`config.mk`:
```
export PLATFORM = ihp-sg13g2
export DESIGN_NAME = term_writer
export DESIGN_NICKNAME = d
export VERILOG_FILES = /design/src/rtl/term_writer.sv
export SDC_FILE = /design/constraint.sdc
export NUM_CORES = 1
export LEC_CHECK = 0
export BUFFER_PORTS_ARGS = -buffer_cell sg13g2_buf_2
export CAP_MARGIN = 40
export CORE_MARGIN = 20
export CORE_UTILIZATION = 50
export DETAILED_ROUTE_END_ITERATION = 6
export GPL_TIMING_DRIVEN = 0
export PLACE_DENSITY = 0.69
export SYNTH_ARGS = -nofsm -noshare
export SYNTH_HDL_FRONTEND = slang
export SYNTH_SLANG_ARGS = --single-unit
export TNS_END_PERCENT = 20
```
`constraint.sdc`:
```
create_clock -name clk100 -period 3.9 [get_ports clk100]
set_clock_uncertainty 0.2 [all_clocks]
set_input_delay 0.585 -clock clk100 [delete_from_list [all_inputs] [get_ports clk100]]
set_output_delay 0.585 -clock clk100 [all_outputs]
set_load 0.03 [all_outputs]
```
`src/rtl/term_writer.sv`:
```
// rtl/term_writer.sv - character stream to text RAM writer with cursor tracking and scroll-offset rotation
// Accepts bytes over valid/ready, interprets CR/LF/BS/TAB/FF and issues registered text RAM writes.
module term_writer #(
  parameter int          COLS   = 80,
  parameter int          ROWS   = 25,
  parameter int          TAB_W  = 8,
  parameter logic [7:0]  FILL   = 8'h20,
  parameter int          ADDR_W = $clog2(COLS*ROWS)
) (
  input  logic                     clk100,
  input  logic                     rst,
  input  logic [7:0]               in_data,
  input  logic                     in_valid,
  output logic                     in_ready,
  output logic                     wr_en,
  output logic [ADDR_W-1:0]        wr_addr,
  output logic [7:0]               wr_data,
  output logic [$clog2(ROWS)-1:0]  scroll_row,
  output logic [$clog2(ROWS)-1:0]  cursor_row,
  output logic [$clog2(COLS)-1:0]  cursor_col
);

  localparam int RW = $clog2(ROWS);
  localparam int CW = $clog2(COLS);
  localparam logic [ADDR_W-1:0] COLS_A   = ADDR_W'(COLS);
  localparam logic [RW-1:0]     LAST_ROW = RW'(ROWS-1);
  localparam logic [CW-1:0]     LAST_COL = CW'(COLS-1);

  typedef enum logic [1:0] {IDLE, CLEAR_LINE, CLEAR_ALL} state_t;

  state_t              state, state_nxt;
  logic                wr_en_nxt;
  logic [ADDR_W-1:0]   wr_addr_nxt;
  logic [7:0]          wr_data_nxt;
  logic [RW-1:0]       scroll_nxt, crow_nxt;
  logic [CW-1:0]       ccol_nxt;
  // clr_ptr is the next address to clear, clr_left the writes still owed
  logic [ADDR_W-1:0]   clr_ptr, clr_ptr_nxt;
  logic [ADDR_W-1:0]   clr_left, clr_left_nxt;
  logic                do_nl;

  logic                accept;
  logic [RW:0]         row_sum;
  logic [RW-1:0]       prow;
  logic [ADDR_W-1:0]   char_addr, line_base;
  logic [CW:0]         tab_next;

  assign in_ready  = (state == IDLE) && !rst;
  assign accept    = in_valid && in_ready;
  assign row_sum   = {1'b0, scroll_row} + {1'b0, cursor_row};
  assign prow      = (row_sum >= (RW+1)'(ROWS)) ? RW'(row_sum - (RW+1)'(ROWS)) : RW'(row_sum);
  assign char_addr = ADDR_W'(prow) * COLS_A + ADDR_W'(cursor_col);
  assign line_base = ADDR_W'(scroll_row) * COLS_A;
  assign tab_next  = ({1'b0, cursor_col} | (CW+1)'(TAB_W-1)) + (CW+1)'(1);

  always_comb begin
    state_nxt    = state;
    wr_en_nxt    = 1'b0;
    wr_addr_nxt  = wr_addr;
    wr_data_nxt  = wr_data;
    scroll_nxt   = scroll_row;
    crow_nxt     = cursor_row;
    ccol_nxt     = cursor_col;
    clr_ptr_nxt  = clr_ptr;
    clr_left_nxt = clr_left;
    do_nl        = 1'b0;
    case (state)
      IDLE: begin
        if (accept) begin
          if (in_data >= 8'h20 && in_data <= 8'h7E) begin
            wr_en_nxt   = 1'b1;
            wr_addr_nxt = char_addr;
            wr_data_nxt = in_data;
            if (cursor_col == LAST_COL) begin
              ccol_nxt = '0;
              do_nl    = 1'b1;
            end else begin
              ccol_nxt = cursor_col + CW'(1);
            end
          end else begin
            case (in_data)
              8'h0A: do_nl = 1'b1;
              8'h0D: ccol_nxt = '0;
              8'h08: if (cursor_col != '0) ccol_nxt = cursor_col - CW'(1);
              8'h09: ccol_nxt = (tab_next > {1'b0, LAST_COL}) ? LAST_COL : CW'(tab_next);
              8'h0C: begin
                crow_nxt     = '0;
                ccol_nxt     = '0;
                scroll_nxt   = '0;
                state_nxt    = CLEAR_ALL;
                wr_en_nxt    = 1'b1;
                wr_addr_nxt  = '0;
                wr_data_nxt  = FILL;
                clr_ptr_nxt  = ADDR_W'(1);
                clr_left_nxt = ADDR_W'(ROWS*COLS-1);
              end
              default: ;
            endcase
          end
          if (do_nl) begin
            if (cursor_row != LAST_ROW) begin
              crow_nxt = cursor_row + RW'(1);
            end else begin
              scroll_nxt = (scroll_row == LAST_ROW) ? '0 : scroll_row + RW'(1);
              state_nxt  = CLEAR_LINE;
              // A wrapping printable keeps its own write first; the clear follows it.
              if (wr_en_nxt) begin
                clr_ptr_nxt  = line_base;
                clr_left_nxt = COLS_A;
              end else begin
                wr_en_nxt    = 1'b1;
                wr_addr_nxt  = line_base;
                wr_data_nxt  = FILL;
                clr_ptr_nxt  = line_base + ADDR_W'(1);
                clr_left_nxt = COLS_A - ADDR_W'(1);
              end
            end
          end
        end
      end
      CLEAR_LINE, CLEAR_ALL: begin
        if (clr_left == '0) begin
          state_nxt = IDLE;
        end else begin
          wr_en_nxt    = 1'b1;
          wr_addr_nxt  = clr_ptr;
          wr_data_nxt  = FILL;
          clr_ptr_nxt  = clr_ptr + ADDR_W'(1);
          clr_left_nxt = clr_left - ADDR_W'(1);
        end
      end
      default: state_nxt = IDLE;
    endcase
  end

  always_ff @(posedge clk100 or posedge rst) begin
    if (rst) begin
      state      <= IDLE;
      wr_en      <= 1'b0;
      wr_addr    <= '0;
      wr_data    <= '0;
      scroll_row <= '0;
      cursor_row <= '0;
      cursor_col <= '0;
      clr_ptr    <= '0;
      clr_left   <= '0;
    end else begin
      state      <= state_nxt;
      wr_en      <= wr_en_nxt;
      wr_addr    <= wr_addr_nxt;
      wr_data    <= wr_data_nxt;
      scroll_row <= scroll_nxt;
      cursor_row <= crow_nxt;
      cursor_col <= ccol_nxt;
      clr_ptr    <= clr_ptr_nxt;
      clr_left   <= clr_left_nxt;
    end
  end

endmodule

```
# After elaboration in Yosys (flattened, before gate mapping)
# Index checks and enable logic that the tools add are counted.
# W data, S select, Z words.
[word_totals] ff_bits=61 in_bits=11 output_inout_bits=38 word_cells=123
[classes] n_addsub=11 n_mul=2 n_lt_le_gt_ge=4 n_eq_ne=14 muxes=68 reduce_logical=15
[ops] operator="$mux W11" n=20
[ops] operator="$pmux W11 S2" n=3
[ops] operator="$mux W8" n=7
[ops] operator="$mux W5" n=11
[ops] operator="$eq A8 B4 Y1 const B" n=5
[ops] operator="$mux W7" n=4
[ops] operator="$add A11 B1 Y11 const B" n=2
[ops] operator="$pmux W7 S3" n=1
[ops] operator="$pmux W8 S2" n=1
[ops] operator="$mul A5 B3 Y7 const B" n=2
[ops] operator="$mux W1" n=13
[ops] operator="$mux W2" n=6
[ops] operator="$add A11 B7 Y11" n=1
[ops] operator="$logic_not A11 Y1" n=1
[ops] operator="$sub A11 B1 Y11 const B" n=1
[ops] operator="$add A5 B1 Y5 const B" n=2
[ops] operator="$add A7 B1 Y8 const B" n=1
[ops] operator="$ge A8 B6 Y1 const B" n=1
[ops] operator="$gt A8 B7 Y1 const B" n=1
[ops] operator="$le A8 B7 Y1 const B" n=1
[ops] operator="$add A7 B1 Y7 const B" n=1
[ops] operator="$eq A7 B7 Y1 const B" n=1
[ops] operator="$reduce_bool A7 Y1" n=1
[ops] operator="$sub A7 B1 Y7 const B" n=1
[ops] operator="20 further kinds" n=26

# Longest topological paths before layout
# Gate-level depths: netlist (run 1).
[logic_depth] word_depth=11 mapped_depth=15 depth_no_buf=11

# Least setup slack after synthesis (run 1)
# No wires, ideal clock.
[synth_path] path_kind="reg2reg" start="register cursor_row[2]" end="register wr_addr[8]" setup_time_ns=0.138 arrival_time_ns=2.076 t_required_ns=3.562 path_slack_ns=1.486 stages_incl_launch_ff=15 n_path_buf=3 synth_period_minus_slack_ns=2.414 path_cell_list="dfrbpq_1 buf_16 xnor2_1 a221oi_1 buf_4 nor2_2 nor2_2 a221oi_1 nand2_2 buf_4 a221oi_1 and4_1 or3_1 nand3_1 a221oi_1"
[synth_between] elab_chain_cells=11 elab_cells_between_ends=13 cone_classes="add/sub: 3; mul: 1; order compare: 1; eq/ne: 1; mux: 7"
[synth_rtl] element="start, declared" line="19" text="output logic [$clog2(ROWS)-1:0] cursor_row,"
[synth_rtl] element="start signal, assigned" line="153" text="cursor_row <= crow_nxt;"
[synth_rtl] element="$add A5 B5 Y6" line="50" text="assign row_sum = {1'b0, scroll_row} + {1'b0, cursor_row};"
[synth_rtl] element="$sub A5 B5 Y5 or $ge A6 B5 Y1 (tied branches)" line="51" text="assign prow = (row_sum >= (RW+1)'(ROWS)) ? RW'(row_sum - (RW+1)'(ROWS)) : RW'(row_sum);"
[synth_rtl] element="$mux W5" line="51"
[synth_rtl] element="$mul A5 B3 Y7" line="52" text="assign char_addr = ADDR_W'(prow) * COLS_A + ADDR_W'(cursor_col);"
[synth_rtl] element="$add A11 B7 Y11" line="52"
[synth_rtl] element="$mux W11" line="70" text="if (in_data >= 8'h20 && in_data <= 8'h7E) begin"
[synth_rtl] element="$mux W11" line="107" text="if (wr_en_nxt) begin"
[synth_rtl] element="$mux W11" line="101" text="if (cursor_row != LAST_ROW) begin"
[synth_rtl] element="$mux W11 (*)" line="100" text="if (do_nl) begin"
[synth_rtl] element="$mux W11 (*)" line="69" text="if (accept) begin"
[synth_rtl] element="$pmux W11 S2 (*)" line="67" text="case (state)"
[synth_rtl] element="end signal, assigned" line="150" text="wr_addr <= wr_addr_nxt;"
[synth_rtl] element="end, declared" line="16" text="output logic [ADDR_W-1:0] wr_addr,"
# Every way passes the cells marked *; elsewhere a longest branch is shown, timed or not. The select of a mux whose other input is x is not followed.
# A chain may end at the register's enable or synchronous reset.

# Worst setup path in the final report (run 1)
# Ends and elaborated chain as after synthesis.

==> results of run 1 <==
==> layout by cell type (no fill, tap or decap), types with 18 or more instances in the layout <==
cell / instances
o21ai_1: 84
nand2b_1: 18
and2_1: 18
buf_1: 91
a221oi_1: 18
inv_1: 38
nand3_1: 26
dfrbpq_1: 61
nor2_1: 74
xnor2_1: 18
buf_2: 57
nand2_1: 67
a22oi_1: 36
a21oi_1: 56
nor3_1: 27
==> worst register-to-register path, stage by stage, from the launching register on <==
cell and delay, ns:
dfrbpq_1 0.22, buf_16 0.10, buf_1 0.16, xnor2_1 0.24, a221oi_1 0.09, buf_4 0.11, nor4_1 0.32, a22oi_1 0.15
buf_4 0.12, nand4_1 0.06, a21oi_1 0.13, o21ai_1 0.17, and4_1 0.18, buf_2 0.08, buf_1 0.15, or3_1 0.13
nand3_1 0.12, a221oi_1 0.15
==> cells by family after synthesis <==
logic type	Yosys count	synth area share, %
and+or+nand+nor	296	29.15
buffers and inverters	92	7.986
xor gates and xnor gates	25	4.117
DFF	61	33.90
muxes	5	1.029
AOI/OAI and AO/OA	208	23.82
==> area by class of cell <==
class	instances	area (um2)
repair buffers	97	791.1
plain buffers	57	513.5
multi-input cells	534	5124
fillers	980	7011
inverters	35	190.5
clock buffers	17	391.9
clock inverters	3	16.33
flip-flops and latches	61	2988
==> power by group <==
part	internal, W	switching (W)
registers	0.000953	0.0000386
logic	0.000101	0.000180
clock network	0.000311	0.000190
==> state kept, by name (all words and copies together), names as in the netlist <==
name	count
clr_ptr	11
wr_data	8
state	2
cursor_row	5
scroll_row	5
clr_left	11
cursor_col	7
wr_en	1
wr_addr	11
==> layer usage <==
metal	wire, um	track usage (%)	up-vias
Metal1	-	-	2690
Metal4	1477	0.4171	8
Metal2	11250	26.36	2623
Metal5	60	0	-
Metal3	8757	14.52	260
==> cells in the mapped netlist, drive strengths merged <==
master / number
a21oi: 56
or3: 6
a21o: 14
nor2b: 6
nor2: 77
nand3: 26
mux2: 5
a22oi: 36
nand2b: 18
nand2: 71
nor3: 27
nand4: 7
dfrbpq: 61
or2: 11
inv: 35
o21ai: 84
and4: 3
and3: 7
xnor2: 18
xor2: 7
nand3b: 3
and2: 18
a221oi: 18
nor4: 14
or4: 2
buf: 57
==> worst max path at each step <==
| stage | from | endpoint | slack (ns) | cells past startpoint |
|---|---|---|---|---|
| 6_report | cursor_row[2] | wr_addr[8] | 0.87 | 17 |
| 5_1_grt | cursor_row[2] | wr_addr[8] | 0.64 | 17 |
| 3_5_place_dp | cursor_row[2] | wr_addr[8] | 0.90 | 17 |
| 4_1_cts | cursor_row[2] | wr_addr[8] | 0.89 | 17 |
| 3_3_place_gp | in_data[1] | wr_addr[4] | 1.06 | 14 |
| 2_1_floorplan | cursor_row[2] | wr_addr[8] | 1.49 | 14 |
==> per-stage QoR <==
step	cell area, um2	worst slack, ns
after CTS	10020	0.8892
final	10020	0.8739
after floorplan	8816	1.486
after global placement	9252	1.064
after global routing	10020	0.6435
after detailed placement	9607	0.8979
==> summary.md, run 1 <==
| Metric | Value |
|---|---|
| HP Class | reg -> reg |
| Post-CTS Hold Fix Bufs | 0 |
| DR WL/cell | about 27 um |
| Final setup fails | 0 |
| # Max-Cap Violations | 0 |
| Status | finished with violations |
| Final cell count without fillers | about 800 |
| Vias | around 5600 |
| Final Hold Fails | 0 |
| H-tree Lvls | 4 |
| RSZ-0062 raised after global routing | false |
| CTS Sinks | 61 |
| Min-Delay Endpoint | wr_data[7] |
| CP required | a little under 4 ns |
| Post-DP HPWL | 16800 um |
| First-pass GRT wire length | 33860 um |
| Cell Area, Synth | 8816 um2 |
| Worst-Skew Late Latency | 0.33 ns |
| Critical R2R Launch | cursor_row[2] |
| Crit-path slowest cell | nor4_1 |
| Setup CP Type | reg -> reg |
| Worst vdd ir | roughly 0.0025 V |
| DR vias/cell | 6.942 |
| Unique masters post-synth | 33 |
| Initial Utilization | roughly 52% |
| I/O Pins | approximately 50 |
| Resized Gates After CTS | 0 |
| Overall routing resource usage | ~10% |
| Cells after Synth | approximately 690 |
| Final Max Tran Viols | 0 |
| Layout cell share with drive strength beyond 1 | 10.95% |
| Reg2reg setup slack | 0.87 ns |
| Initial antenna violation count | 0 |
| Final hold slack | 0.07373 ns |
| Core Region | 17030 um2 |
| Area leader, netlist | dfrbpq_1 |
| Post-route ant nets | 0 |
| Final total power | roughly 0.0018 W |
| Worst Hold Launch | wr_data[7] |
| Total die area | approximately 30000 um2 |
| Worst slew margin | about three quarters |
| TritonCTS clock tree | done |
| Area delta synth->final | 13.60% |
| Mean Syn Cell Area | 12.83 um2 |
| Critical path arrival | 3.01 ns |
| Clock transition at the registers of the reported paths | around 0.030 ns |
| WL final | about 22000 um |
| CP Capture Type | flop |
| Max-fanout violation count | 1 |
| Fmax | 330.5 MHz |
| Util after Layout | 58.82% |
| Final min period | around 3 ns |
| Congestion Overflow GR | 0 |
| N_taps | 0 |
| Cells along the critical path | buf_16, buf_1, xnor2_1, a221oi_1, buf_4, nor4_1, a22oi_1, buf_4, nand4_1, a21oi_1, o21ai_1, and4_1, buf_2, buf_1, or3_1, nand3_1, a221oi_1 |
| Post-route DRC | 0 |
| Root Driver | buf_4 |
| Top delay family on crit path | simple AND/OR/NAND/NOR gates |
| I/O Buffers | 48 |
| Synth area leaders | dfrbpq_1 (34%), o21ai_1 (8.6%), nor2_1 (6.1%) |
| P_leak | approximately 480 nW |
| DR iter-0 viols | between 500 and 600 |
| First-pass iteration count of the detailed router | 4 |
| Setup TNS | 0 ns |
| CTS buffer count | 17 |
| Worst r2r dst | wr_addr[8] |
| Final nets | just over 800 |
| Syn_nets | 698 |
| Max incr delay on CP | roughly 0.32 ns |
| Worst reg-to-reg path cell count | 17 |
| CP max FO | 8 |
| Post-CTS Setup Repair Bufs | 0 |
| Synth warn | 1 |
| Die W | 172.8 um |
| Synthesis-stage register bit count | 61 |
| Die Y | 172.8 um |
| Post-synth top area share | around a third |
| Buffers and inverters on the worst path | 6 |
| Failing checks | max-fanout violations |
| Largest net degree at the start of global routing | 17 |
| Vias in the first global route | a little over 5000 |
| Fin crit share | just under 80% |
| Least-Margin Pin Slew | 0.6099 ns |
| Post-Place Cells | 784 |
| Total power per unit cell area | 177.1 nW/um2 |
| Routability Congestion | about 0.46 |
| N_diodes | 0 |
| Hold Path Stages | 1 |
| Startpoint Class | flop |
| Core Rows | 34 |
| Clock Tree Buf Depth | 2 |
| Sequential cell area fraction in the yosys report | about a third |
No activity file was read; power rests on OpenSTA's default activity.
==> run 2: changes to the inputs <==
Clock period 3.9 ns to 3 ns, I/O delays scaled along.
==> run 2 against run 1 <==
  * The run still ends with max-fanout violations unresolved
  * Critical path depth shrank 1
  * Via count fell by 0.95%
  * Clock power up 30%
  * Sequential share of layout area fell by 0.19 points
  * Largest power group unchanged
  * Highest routed layer unchanged
==> summary.md, run 2 (synthesis results as in run 1) <==
| Metric | Value |
|---|---|
| Vias | 5528 (was 5581) |
| Post-route DRC | 0 (unchanged) |
| Final setup fails | 0 (unchanged) |
| Initial antenna violation count | 0 (unchanged) |
| Critical R2R Launch | cursor_row[2] (unchanged) |
| Worst reg-to-reg path cell count | 16 (was 17) |
| Fmax | 349.4 MHz (was 330.5 MHz) |
| I/O Pins | 49 (unchanged) |
| Initial Utilization | 51.78% (unchanged) |
| # Max-Cap Violations | 0 (unchanged) |
| CTS buffer count | 17 (unchanged) |
| Least-Margin Pin Slew | 0.3471 ns (was 0.6099 ns) |
| CP startpoint | cursor_row[2] (unchanged) |
| Failing checks | max-fanout violations (unchanged) |
| Area delta synth->final | 14.32% (was 13.60%) |
| N_taps | 0 (unchanged) |
| Core Region | 17030 um2 (unchanged) |
| Max-fanout violation count | 1 (unchanged) |
| Clock transition at the registers of the reported paths | 0.03 ns (about the same) |
| Top flop regs | clr_left x11, clr_ptr x11, wr_addr x11 (unchanged) |
| Post-DP HPWL | 16800 um (unchanged) |
| Finished Cell Area | 10080 um2 (was 10020 um2) |
| Most frequent cells in the layout | buf_1 (89), o21ai_1 (84), nor2_1 (74) (was buf_1 (91), o21ai_1 (84), nor2_1 (74)) |
| P_leak | 480.1 nW (was 483.0 nW) |
| I/O Buffers | 48 (unchanged) |
| Vias in the first global route | 5191 (unchanged) |
| DR vias/cell | 6.867 (was 6.942) |
| FILL cells | 974 (was 980) |
| First-pass GRT wire length | 33860 um (unchanged) |
| WL final | 21610 um (was 21550 um) |
| Final nets | 815 (was 814) |
| HP Class | reg -> reg (unchanged) |
| Overall routing resource usage | 9.970% (unchanged) |
| Worst vdd ir | 0.003234 V (was 0.002495 V) |
| Die Y | 172.8 um (unchanged) |
| Worst r2r dst | wr_addr[8] (unchanged) |
| Status | finished with violations (unchanged) |
| RSZ-0062 raised after global routing | true (was false) |
| Reg2reg setup slack | 0.14 ns (was 0.87 ns) |
| Core Rows | 34 (unchanged) |
| Setup CP Type | reg -> reg (unchanged) |
| Clock Tree Buf Depth | 2 (unchanged) |
| TritonCTS clock tree | done (unchanged) |
| Layout cell share with drive strength beyond 1 | 12.05% (was 10.95%) |
| Worst-Skew Late Latency | 0.33 ns (about the same) |
| DR WL/cell | 26.84 um (was 26.80 um) |
| Total die area | 29850 um2 (unchanged) |
| Most common cell after layout, fill and taps aside | buf_1 (unchanged) |
| CP Capture Point | wr_addr[8] (unchanged) |
| CP Capture Type | flop (unchanged) |
| H-tree Lvls | 4 (unchanged) |
| Post-route ant nets | 0 (unchanged) |
| Total power per unit cell area | 228.9 nW/um2 (was 177.1 nW/um2) |
| First-pass iteration count of the detailed router | 4 (unchanged) |
| Congestion Overflow GR | 0 (unchanged) |
| Final min period | 2.862 ns (was 3.026 ns) |
| Die W | 172.8 um (unchanged) |
| N_diodes | 0 (unchanged) |
| DR iter-0 viols | 517 (was 516) |
| CP required | 2.99 ns (was 3.89 ns) |
| Critical path arrival | 2.85 ns (was 3.01 ns) |
| CTS Sinks | 61 (unchanged) |
| Routability Congestion | 0.4592 (unchanged) |
| Final Hold Fails | 0 (unchanged) |
| CP max FO | 8 (unchanged) |
| Worst slew margin | 86.16% (was 75.68%) |
| Root Driver | buf_4 (unchanged) |
| Largest net degree at the start of global routing | 17 (unchanged) |
| Final Max Tran Viols | 0 (unchanged) |
| Startpoint Class | flop (unchanged) |
| Placed inst area | 9607 um2 (unchanged) |
| Util after Layout | 59.20% (was 58.82%) |
| Fin crit share | 95.39% (was 77.59%) |
## run 2: cell types whose count changed in the layout (fill, tap and decap cells not counted), sizes merged
cell	delta
buf	+1
## run 2: cell type report
cell class | instances | area (um2) | share of cell area [%]
clock buffer | 17 | 391.9 | 3.888
clock inverter | 3 | 16.33 | 0.1620
timing repair buffer | 98 | 803.8 | 7.975
multi-input combinational | 534 | 5175 | 51.34
sequential | 61 | 2988 | 29.65
buffer | 57 | 513.5 | 5.095
inverter | 35 | 190.5 | 1.890
## run 2: timing repair
action	4_1_cts	5_1_grt
setup buffers	0	1
cloned	0	0
endpoints found under the setup margin	1	10
hold buffers	0	0
pin swaps	0	4
resized for setup	1	7
## run 2: routing by layer
layer   track usage, %  routed length (um)  up-vias
Metal3           14.52                8751      257
Metal5               0                  51        -
Metal1               -                   -     2691
Metal4          0.4171                1463        4
Metal2           26.36               11340     2576
## run 2: stage by stage
stage | total power [W] | cells | hold WS (ns) | TNS [ns] | setup slack [ns]
global route | 0.002398 | 805 | 0.08658 | -0.03165 | -0.03165
floorplan | 0.001531 | 687 | 0.06983 | 0 | 0.5861
CTS | 0.002318 | 804 | 0.07713 | 0 | 0.06539
global placement | 0.001641 | 735 | 0.06396 | 0 | 0.2985
finish | 0.002307 | 805 | 0.07375 | 0 | 0.1383
detailed placement | 0.001663 | 784 | 0.06724 | -0.002055 | -0.002055
## run 2: worst min-delay path by stage
stage	end	cells past startpoint	from
floorplan	clr_left[2]	2	clr_left[2]
global placement	wr_data[7]	1	wr_data[7]
detailed placement	wr_data[7]	1	wr_data[7]
CTS	wr_data[7]	1	wr_data[7]
global route	wr_data[7]	1	wr_data[7]
finish	wr_data[7]	1	wr_data[7]
## run 2: where the power goes
group	internal, W	switching, W	total (W)
clock	0.000404	0.000248	0.000653
sequential	0.00124	0.0000499	0.00129
combinational	0.000132	0.000234	0.000366
total	0.00177	0.000533	0.00231
## run 2: worst max-delay path, cell delays in order (launching register included)
cell and delay, ns:
dfrbpq_1 0.22, buf_16 0.10, buf_2 0.12, xnor2_1 0.21, nor2b_2 0.23, or3_1 0.15, and3_1 0.11, buf_2 0.11
nand4_1 0.15, and3_2 0.16, o21ai_1 0.14, and4_1 0.18, buf_2 0.08, buf_1 0.15, or3_1 0.13, nand3_1 0.12
a221oi_1 0.15
